<file path="config.mk">
export PLATFORM = asap7
export DESIGN_NAME = cacheline_adaptor_flat
export DESIGN_NICKNAME = d
export VERILOG_FILES = /design/src/rtl/cache_pkg.sv /design/src/rtl/cacheline_adaptor_if.sv /design/src/rtl/burst_line_buffer.sv /design/src/rtl/cacheline_adaptor.sv /design/src/flat_wrapper.sv
export SDC_FILE = /design/constraint.sdc
export NUM_CORES = 1
export LEC_CHECK = 0
export BUFFER_PORTS_ARGS = -buffer_cell BUFx4_ASAP7_75t_R
export CORE_ASPECT_RATIO = 1.2
export CORE_MARGIN = 2
export CORE_UTILIZATION = 40
export CORNER = WC
export DETAILED_ROUTE_END_ITERATION = 7
export PLACE_DENSITY_LB_ADDON = 0.15
export SYNTH_ARGS = -nofsm -noshare
export SYNTH_HDL_FRONTEND = slang
export SYNTH_SLANG_ARGS = --single-unit
</file>
<file path="constraint.sdc">
# times in ps, capacitances in fF
create_clock -name clk -period 570 [get_ports clk]
set_input_delay 85.5 -clock clk [delete_from_list [all_inputs] [get_ports clk]]
set_output_delay 85.5 -clock clk [all_outputs]
set_load 1 [all_outputs]
</file>
<file path="src/rtl/cache_pkg.sv">
// Shared widths and FSM encoding for the cache-to-DRAM line adaptor.
package cache_pkg;
    localparam int LINE_WIDTH  = 256;
    localparam int BURST_WIDTH = 64;
    localparam int ADDR_WIDTH  = 32;
    localparam int BEATS       = LINE_WIDTH / BURST_WIDTH;
    localparam int OFFSET_BITS = $clog2(LINE_WIDTH / 8);
    localparam int CNT_W       = $clog2(BEATS);

    localparam logic [ADDR_WIDTH-1:0] OFFSET_MASK = ADDR_WIDTH'((1 << OFFSET_BITS) - 1);
    localparam logic [CNT_W-1:0]      LAST_BEAT   = CNT_W'(BEATS - 1);

    typedef enum logic [1:0] {
        IDLE        = 2'd0,
        READ_BURST  = 2'd1,
        WRITE_BURST = 2'd2,
        DONE        = 2'd3
    } adaptor_state_e;
endpackage

</file>
<file path="src/rtl/cacheline_adaptor_if.sv">
// Cache-side pmem bus plus DRAM-side burst bus seen by the adaptor.
interface cacheline_adaptor_if;
    import cache_pkg::*;

    logic                   pmem_read;
    logic                   pmem_write;
    logic [ADDR_WIDTH-1:0]  pmem_address;
    logic [LINE_WIDTH-1:0]  pmem_wdata_256;
    logic [LINE_WIDTH-1:0]  pmem_rdata_256;
    logic                   pmem_resp;
    logic                   burst_read;
    logic                   burst_write;
    logic [ADDR_WIDTH-1:0]  burst_address;
    logic [BURST_WIDTH-1:0] burst_wdata;
    logic [BURST_WIDTH-1:0] burst_rdata;
    logic                   burst_resp;

    // slave = the adaptor; master = the cache controller and DRAM model around it
    modport slave (
        input  pmem_read, pmem_write, pmem_address, pmem_wdata_256, burst_rdata, burst_resp,
        output pmem_rdata_256, pmem_resp, burst_read, burst_write, burst_address, burst_wdata
    );

    modport master (
        output pmem_read, pmem_write, pmem_address, pmem_wdata_256, burst_rdata, burst_resp,
        input  pmem_rdata_256, pmem_resp, burst_read, burst_write, burst_address, burst_wdata
    );
endinterface

</file>
<file path="src/rtl/burst_line_buffer.sv">
// One cache line of storage with beat-indexed write/read and a whole-line load.
module burst_line_buffer
    import cache_pkg::*;
(
    input  logic                   clk,
    input  logic                   rst,
    input  logic                   load,
    input  logic [LINE_WIDTH-1:0]  line_in,
    input  logic                   we,
    input  logic [CNT_W-1:0]       idx,
    input  logic [BURST_WIDTH-1:0] din,
    output logic [LINE_WIDTH-1:0]  line_out,
    output logic [BURST_WIDTH-1:0] beat_out
);
    logic [LINE_WIDTH-1:0] line;

    always_ff @(posedge clk) begin
        if (rst) begin
            line <= '0;
        end else if (load) begin
            line <= line_in;
        end else if (we) begin
            line[int'(idx)*BURST_WIDTH +: BURST_WIDTH] <= din;
        end
    end

    assign line_out = line;
    assign beat_out = line[int'(idx)*BURST_WIDTH +: BURST_WIDTH];
endmodule

</file>
<file path="src/rtl/cacheline_adaptor.sv">
// Turns one 256-bit pmem line request into a 4-beat 64-bit DRAM burst and pulses pmem_resp when done.
module cacheline_adaptor
    import cache_pkg::*;
(
    input logic                clk,
    input logic                rst,
    cacheline_adaptor_if.slave bus
);
    adaptor_state_e         state, next_state;
    logic [CNT_W-1:0]       cnt;
    logic [ADDR_WIDTH-1:0]  addr;
    logic                   accept;
    logic                   beat_done;
    logic                   rd_we;
    logic                   wr_load;
    logic [BURST_WIDTH-1:0] wr_beat;
    logic [BURST_WIDTH-1:0] rd_beat_unused;
    logic [LINE_WIDTH-1:0]  wr_line_unused;

    assign accept    = (state == IDLE) && (bus.pmem_read || bus.pmem_write);
    assign beat_done = ((state == READ_BURST) || (state == WRITE_BURST)) && bus.burst_resp;
    assign rd_we     = (state == READ_BURST) && bus.burst_resp;
    // Read has priority, so the write line is only captured when no read is pending.
    assign wr_load   = (state == IDLE) && !bus.pmem_read && bus.pmem_write;

    always_ff @(posedge clk) begin
        if (rst) begin
            state <= IDLE;
            cnt   <= '0;
            addr  <= '0;
        end else begin
            state <= next_state;
            if (accept)    addr <= bus.pmem_address & ~OFFSET_MASK;
            if (beat_done) cnt  <= cnt + 1'b1;
        end
    end

    always_comb begin
        next_state = state;
        case (state)
            IDLE: begin
                if (bus.pmem_read)       next_state = READ_BURST;
                else if (bus.pmem_write) next_state = WRITE_BURST;
            end
            READ_BURST, WRITE_BURST: begin
                if (bus.burst_resp && (cnt == LAST_BEAT)) next_state = DONE;
            end
            DONE:    next_state = IDLE;
            default: next_state = IDLE;
        endcase
    end

    always_comb begin
        bus.burst_read    = (state == READ_BURST);
        bus.burst_write   = (state == WRITE_BURST);
        bus.pmem_resp     = (state == DONE);
        bus.burst_address = addr;
        bus.burst_wdata   = (state == WRITE_BURST) ? wr_beat : '0;
    end

    // Separate read and write lines so the returned read line survives intervening writes.
    burst_line_buffer rd_buf (
        .clk      (clk),
        .rst      (rst),
        .load     (1'b0),
        .line_in  ('0),
        .we       (rd_we),
        .idx      (cnt),
        .din      (bus.burst_rdata),
        .line_out (bus.pmem_rdata_256),
        .beat_out (rd_beat_unused)
    );

    burst_line_buffer wr_buf (
        .clk      (clk),
        .rst      (rst),
        .load     (wr_load),
        .line_in  (bus.pmem_wdata_256),
        .we       (1'b0),
        .idx      (cnt),
        .din      ('0),
        .line_out (wr_line_unused),
        .beat_out (wr_beat)
    );

    cover property (@(posedge clk) disable iff (rst)
        (state == IDLE) && bus.pmem_read && bus.pmem_write);
endmodule

</file>
<file path="src/flat_wrapper.sv">
// flat-port wrapper written by rule: the top's interface ports become plain ports
module cacheline_adaptor_flat import cache_pkg::*;
  (clk, rst, bus_pmem_read, bus_pmem_write, bus_pmem_address, bus_pmem_wdata_256, bus_burst_rdata, bus_burst_resp, bus_pmem_rdata_256, bus_pmem_resp, bus_burst_read, bus_burst_write, bus_burst_address, bus_burst_wdata);
  cacheline_adaptor_if bus_i ();
  input logic clk;
  input logic rst;
  input wire logic [$bits(bus_i.pmem_read)-1:0] bus_pmem_read;
  input wire logic [$bits(bus_i.pmem_write)-1:0] bus_pmem_write;
  input wire logic [$bits(bus_i.pmem_address)-1:0] bus_pmem_address;
  input wire logic [$bits(bus_i.pmem_wdata_256)-1:0] bus_pmem_wdata_256;
  input wire logic [$bits(bus_i.burst_rdata)-1:0] bus_burst_rdata;
  input wire logic [$bits(bus_i.burst_resp)-1:0] bus_burst_resp;
  output wire logic [$bits(bus_i.pmem_rdata_256)-1:0] bus_pmem_rdata_256;
  output wire logic [$bits(bus_i.pmem_resp)-1:0] bus_pmem_resp;
  output wire logic [$bits(bus_i.burst_read)-1:0] bus_burst_read;
  output wire logic [$bits(bus_i.burst_write)-1:0] bus_burst_write;
  output wire logic [$bits(bus_i.burst_address)-1:0] bus_burst_address;
  output wire logic [$bits(bus_i.burst_wdata)-1:0] bus_burst_wdata;
  assign bus_i.pmem_read = bus_pmem_read;
  assign bus_i.pmem_write = bus_pmem_write;
  assign bus_i.pmem_address = bus_pmem_address;
  assign bus_i.pmem_wdata_256 = bus_pmem_wdata_256;
  assign bus_i.burst_rdata = bus_burst_rdata;
  assign bus_i.burst_resp = bus_burst_resp;
  assign bus_pmem_rdata_256 = bus_i.pmem_rdata_256;
  assign bus_pmem_resp = bus_i.pmem_resp;
  assign bus_burst_read = bus_i.burst_read;
  assign bus_burst_write = bus_i.burst_write;
  assign bus_burst_address = bus_i.burst_address;
  assign bus_burst_wdata = bus_i.burst_wdata;
  cacheline_adaptor u_core (.clk(clk), .rst(rst), .bus(bus_i));
endmodule
</file>
Yosys cells after proc, flatten, opt, wreduce, memory -nomap -nowiden
Index checks and enable logic that the tools add are counted.

word-level totals
  register bits = 543
  bits of input ports = 357
  logic and storage cells = 34

operators by class
  add/subtract/negate cells = 2
  equal/unequal tests = 6
  shifts and indexed selects = 3
  mux-type cells = 6
  reductions and logical operators = 12

operator list
  kind                                                                        number
  256-bit bitwise mux                                                         1
  64-bit by 33-bit variable shift with 256-bit output (first input constant)  1
  256-bit by 9-bit variable part select with 64-bit output                    1
  64-bit by 33-bit variable part select with 256-bit output                   1
  64-bit two-way mux                                                          1
  8-bit negator with 33-bit output                                            1
  2-bit == test (second input constant)                                       3
  1-bit logical AND                                                           6
  2-bit two-way mux                                                           3
  2-bit case mux with 3 select lines                                          1
  3-bit inequality test (second input constant)                               1
  2-bit by 1-bit adder with 2-bit output (second input constant)              1
  2-bit by 1-bit == test with 1-bit output (second input constant)            1
  2-bit zero test                                                             1
  1-bit logical OR                                                            2
  2-bit by 1-bit inequality test with 1-bit output (second input constant)    1
  2-bit AND reduction                                                         1
  2-bit OR reduction                                                          1
  1-bit zero test                                                             1

Depth between registers and ports, before layout
  depth in word-level cells = 4
  gate-level depth with buffers = 9
  mapped depth without buffers = 4

Hierarchy
From an unflattened synthesis, not the netlist that was laid out.

second synthesis, totals
  cells, all modules = 4447
  area total of the unflattened synthesis = 526.032 sq um

modules (own cells, without submodules)
  module             instances  cells each  area each (sq um)
  burst_line_buffer  2          2093        247.962
  cacheline_adaptor  1          261         30.108

Least setup slack after synthesis
No wires, ideal clock.

  path type = flip-flop to output port
  start = register u_core.cnt[0]
  end = output bus_burst_wdata[10]
  data arrival time = 334.4 ps
  path slack = 150.1 ps
  cell stages (with the launch flop) = 7
  path buffers = 3
  path through = DFFHQNx1 > BUFx2 > BUFx2 > BUFx2 > NAND2x1 > OA211x2 > OA21x2

between the ends
  cells in the longest elaborated chain, start to end = 2

ends and longest elaborated chain
  element                                                   line                     text
  from (decl)                                               cacheline_adaptor.sv:10  logic [CNT_W-1:0] cnt;
  from (signal assigned)                                    cacheline_adaptor.sv:34  if (beat_done) cnt <= cnt + 1'b1;
  256-bit by 9-bit variable part select with 64-bit output  burst_line_buffer.sv:28  assign beat_out = line[int'(idx)*BURST_WIDTH +: BURST_WIDTH];
  64-bit two-way mux                                        cacheline_adaptor.sv:58  bus.burst_wdata = (state == WRITE_BURST) ? wr_beat : '0;
  to (decl)                                                 flat_wrapper.sv:18       output wire logic [$bits(bus_i.burst_wdata)-1:0] bus_burst_wdata;

No other way between the ends.

Worst setup path after layout
  start = register u_core.cnt[0]
  end = output bus_burst_wdata[12]

Same word-level chain as after synthesis.

==> run_results.csv <==
group,metric,value,unit
setup_path,cp_num_cells,6,
worst_hold_path,holdCritPathClass,"in -> reg",
routing,route.detailed.wl_per_inst,2.72,um
routing,via_count,27800,
floorplan,ioPinCount,712,
cells_and_area,fillers,4547,
outcome,violations,"negative setup slack",
floorplan,die_h,37.3,um
synth,synthFlopType,"DFFHQNx1",
synth,synth.top_cell.area_share,42.8,%
power_and_ir_drop,p_int,1.54,mW
grt,grt-ovfl-total,0,
floorplan,floorplan.rows,122,
sta,relSlewSlack,14.3,%
floorplan,dieArea,1190,sq um
job,maxCapViolCount,0,
synth,ys_seq_area_share,42.8,%
routing,dr_wl_m4,1460,um
setup_path,critPathTopFamily,"buffers and inverters",
setup_path,worstPathRequired,485,ps
routing,wl,10800,um
power_and_ir_drop,p_leak,7210,nW
clock_network,cts-root-buf,"BUFx8",
setup_path,cp-start-kind,"flip-flop",
placement,port_buffers,701,
power_and_ir_drop,power.switching,0.504,mW
synth,synth_commonest_cells,"DFFHQNx1 (543), NAND2x1 (477), INVx1 (417)",
floorplan,initial_core_util,40.6,%
power_and_ir_drop,pwr-share-seq,47.8,%
setup_path,r2r_slack,7,ps
setup_path,critical_path.max_fanout,29,
placement,dp.cells,3530,
clock_network,cts.clk_slew.worst_paths,26,ps
cells_and_area,antenna_cells,0,
setup_path,reg2reg_depth,7,
clock_network,cts_buffers,31,
clock_network,cts_sinks,543,
cells_and_area,nets,3984,
synth,ys_async_sr_fraction,0,%
cells_and_area,area_delta_synth_final,25.2,%
setup_path,r2r-end,"u_core.rd_buf.line_out[249]$_SDFFE_PP0P_",
synth,synth.area.top_cells,"DFFHQNx1 (43%), OA211x2 (13%), NAND2x1 (11%)",
setup_path,crit_end,"bus_burst_wdata[12]",
setup_path,path_buf_inv,3,
synth,synth_most_common_cell,"DFFHQNx1",
clock_network,cts_buffer_depth,3,
power_and_ir_drop,p_comb_share,17.5,%
setup_path,cp_slowest_stage_delay,110,ps
setup_path,worstPathArrival,515,ps
sta,slew_viol_final,0,
routing,vias_per_cell,7.03,
sta,fmax,1670,MHz
placement,gp_congestion,0.574,
sta,finalClockSkew,19.3,ps
power_and_ir_drop,pwr-share-clk,34.6,%
floorplan,core-area,913,sq um
outcome,outcome,"finished, violations left",
sta,final-setup-viol-count,61,
clock_network,clk_latency,156,ps
routing,wl_m2,4110,um
synth,yosysTopAreaCell,"DFFHQNx1",
grt,grt_pass1_vias,25700,
sta,fin_crit,600,ps
floorplan,die_w,31.8,um
placement,dp_hpwl,7810,um
setup_path,worstSetupEndpointType,"output pin",
sta,finalCritPeriodShare,105,%
sta,finalHoldViolCount,0,
clock_network,cts_tree,"done",
sta,tightest_slew,274,ps
setup_path,reg2reg_from,"u_core.cnt[0]$_SDFFE_PP0P_",
grt,grt_max_degree,90,
cells_and_area,drive_gt1_share,46.4,%
setup_path,cpMostUsedCell,"BUFx12f",
synth,synthCells,2976,
cells_and_area,multi_input_area,152,sq um
sta,rsz0062_at_grt,"true",
setup_path,criticalPathCategory,"reg -> out",
cells_and_area,layoutNonFillerInstCount,3957,
synth,synth_cell_types,25,
routing,ant_nets,0,
setup_path,path_cells,"BUFx12f, BUFx12f, NAND2x1, OA211x2, OA21x2, BUFx4",
routing,drt_iter0_drc,875,
power_and_ir_drop,vdd_drop_max,2.71,mV
grt,gr-usage-all-layers,10.4,%
sta,fin_ws,-30.3,ps
cells_and_area,ff_latch_area,158,sq um
synth,synth_warnings,1,
synth,synth-seq-cells,543,
setup_path,cp-startpoint,"u_core.cnt[0]$_SDFFE_PP0P_",
power_and_ir_drop,pwr_density_cell,4420,nW/um^2
routing,dr_wl_m3,4600,um
synth,syn_area,370,sq um
routing,firstDrtPassIters,4,
routing,top_layer,"M6",
power_and_ir_drop,sw_frac_of_total,24.6,%
power_and_ir_drop,finalPower,2.05,mW
setup_path,critical-path-slowest-cell,"DFFHQNx3",
clock_network,h-tree-depth,1,
routing,drc,0,
grt,grt_pass1_wl,15600,um
synth,synth_area_per_cell,0.124,sq um
metrics by stage:
stage | utilization (%) | instance area [sq um] | TNS (ps) | hold slack (ps) | worst slack [ps]
6_report | 50.8 | 464 | -1155 | 6.94 | -30.3
5_1_grt | 50.8 | 464 | -2505 | 0.633 | -52.3
4_1_cts | 50.6 | 462 | -1651 | 0.106 | -40.0
3_5_place_dp | 45.6 | 416 | 0 | 92.8 | 59.5
3_3_place_gp | 45.6 | 416 | 0 | 92.9 | 59.2
2_1_floorplan | - | 370 | 0 | 90.9 | 150
power groups by stage:
| stage | clock network [mW] | registers, mW | logic [mW] |
|---|---|---|---|
| floorplan | 0 | 1.01 | 0.253 |
| global placement | 0 | 1.01 | 0.305 |
| detailed placement | 0 | 1.01 | 0.307 |
| CTS | 0.719 | 0.981 | 0.359 |
| global route | 0.745 | 0.983 | 0.378 |
| finish | 0.710 | 0.981 | 0.360 |
layout make-up:
type                       instances  share of cell area, %
sequential                       543                   34.2
multi-input combinational       1490                   32.7
tap                              306                   1.92
inverter                         418                   3.98
timing repair buffer            1137                   24.0
tie                                5                 0.0472
clock inverter                     8                  0.280
timing repair inverter             1                 0.0189
clock buffer                      49                   2.82
routing by layer:
metal  global-route usage (%)  up-vias
M1                          -    10700
M5                       3.44        6
M3                       19.0     1740
M2                       23.2    14900
M7                          0        -
M6                          0        0
M4                       5.65      415
placed cells by master (no fill, tap or decap), types with 8 or more instances in the layout:
| master | netlist | final |
|---|---|---|
| OAI21x1 | 256 | 256 |
| BUFx2 | 368 | 376 |
| BUFx16f | 0 | 31 |
| BUFx4f | 7 | 10 |
| BUFx12f | 2 | 16 |
| BUFx3 | 127 | 8 |
| NAND2x1 | 477 | 469 |
| INVx1 | 417 | 415 |
| OA211x2 | 411 | 411 |
| BUFx4 | 0 | 658 |
| BUFx6f | 20 | 62 |
| NAND2x2 | 0 | 8 |
| OA21x2 | 68 | 68 |
| OR3x1 | 258 | 258 |
| BUFx10 | 0 | 11 |
| DFFHQNx1 | 543 | 540 |
timing repair:
| item | 4_1_cts | 5_1_grt |
|---|---|---|
| pin swaps | 21 | 10 |
| hold endpoints to repair | 440 | 22 |
| endpoints found under the setup margin | 65 | 65 |
| resized for setup | 145 | 16 |
| hold buffers | 339 | 8 |
| setup buffers | 10 | 0 |
| cloned | 11 | 2 |
state kept, by name, summed over array words and instances, names as in the netlist:
register / flops
u_core.cnt: 2
u_core.state: 2
u_core.bus.burst_address: 27
u_core.rd_buf.line_out: 256
u_core.wr_buf.line_out: 256
logic make-up (layout without fill, tap and decap cells):
family / Yosys count / after routing / synth area share [%]
compound gates: 736 / 736 / 22.9
xor+xnor: 2 / 2 / 0.0867
buf+inv: 942 / 1613 / 16.4
flops: 543 / 543 / 42.8
other cells: 1 / 5 / 0.0118
simple gates: 752 / 752 / 17.8
tightest hold or removal path, stage by stage:
cell,delay [ps]
BUFx4,35
NAND2x1,41
OAI21x1,20
worst min path at each step:
stage | startpoint | depth (start not counted) | end | slack, ps
6_report | bus_burst_rdata[61] | 3 | u_core.rd_buf.line_out[125]$_SDFFE_PP0P_ | 7
5_1_grt | bus_burst_rdata[37] | 3 | u_core.rd_buf.line_out[37]$_SDFFE_PP0P_ | 0.6
4_1_cts | bus_pmem_wdata_256[235] | 3 | u_core.wr_buf.line_out[235]$_SDFFE_PP0P_ | 0.1
3_5_place_dp | u_core.rd_buf.line_out[111]$_SDFFE_PP0P_ | 2 | u_core.rd_buf.line_out[111]$_SDFFE_PP0P_ | 93
3_3_place_gp | u_core.rd_buf.line_out[126]$_SDFFE_PP0P_ | 2 | u_core.rd_buf.line_out[126]$_SDFFE_PP0P_ | 93
2_1_floorplan | u_core.rd_buf.line_out[0]$_SDFFE_PP0P_ | 2 | u_core.rd_buf.line_out[0]$_SDFFE_PP0P_ | 91
No activity file was read; power rests on OpenSTA's default activity.
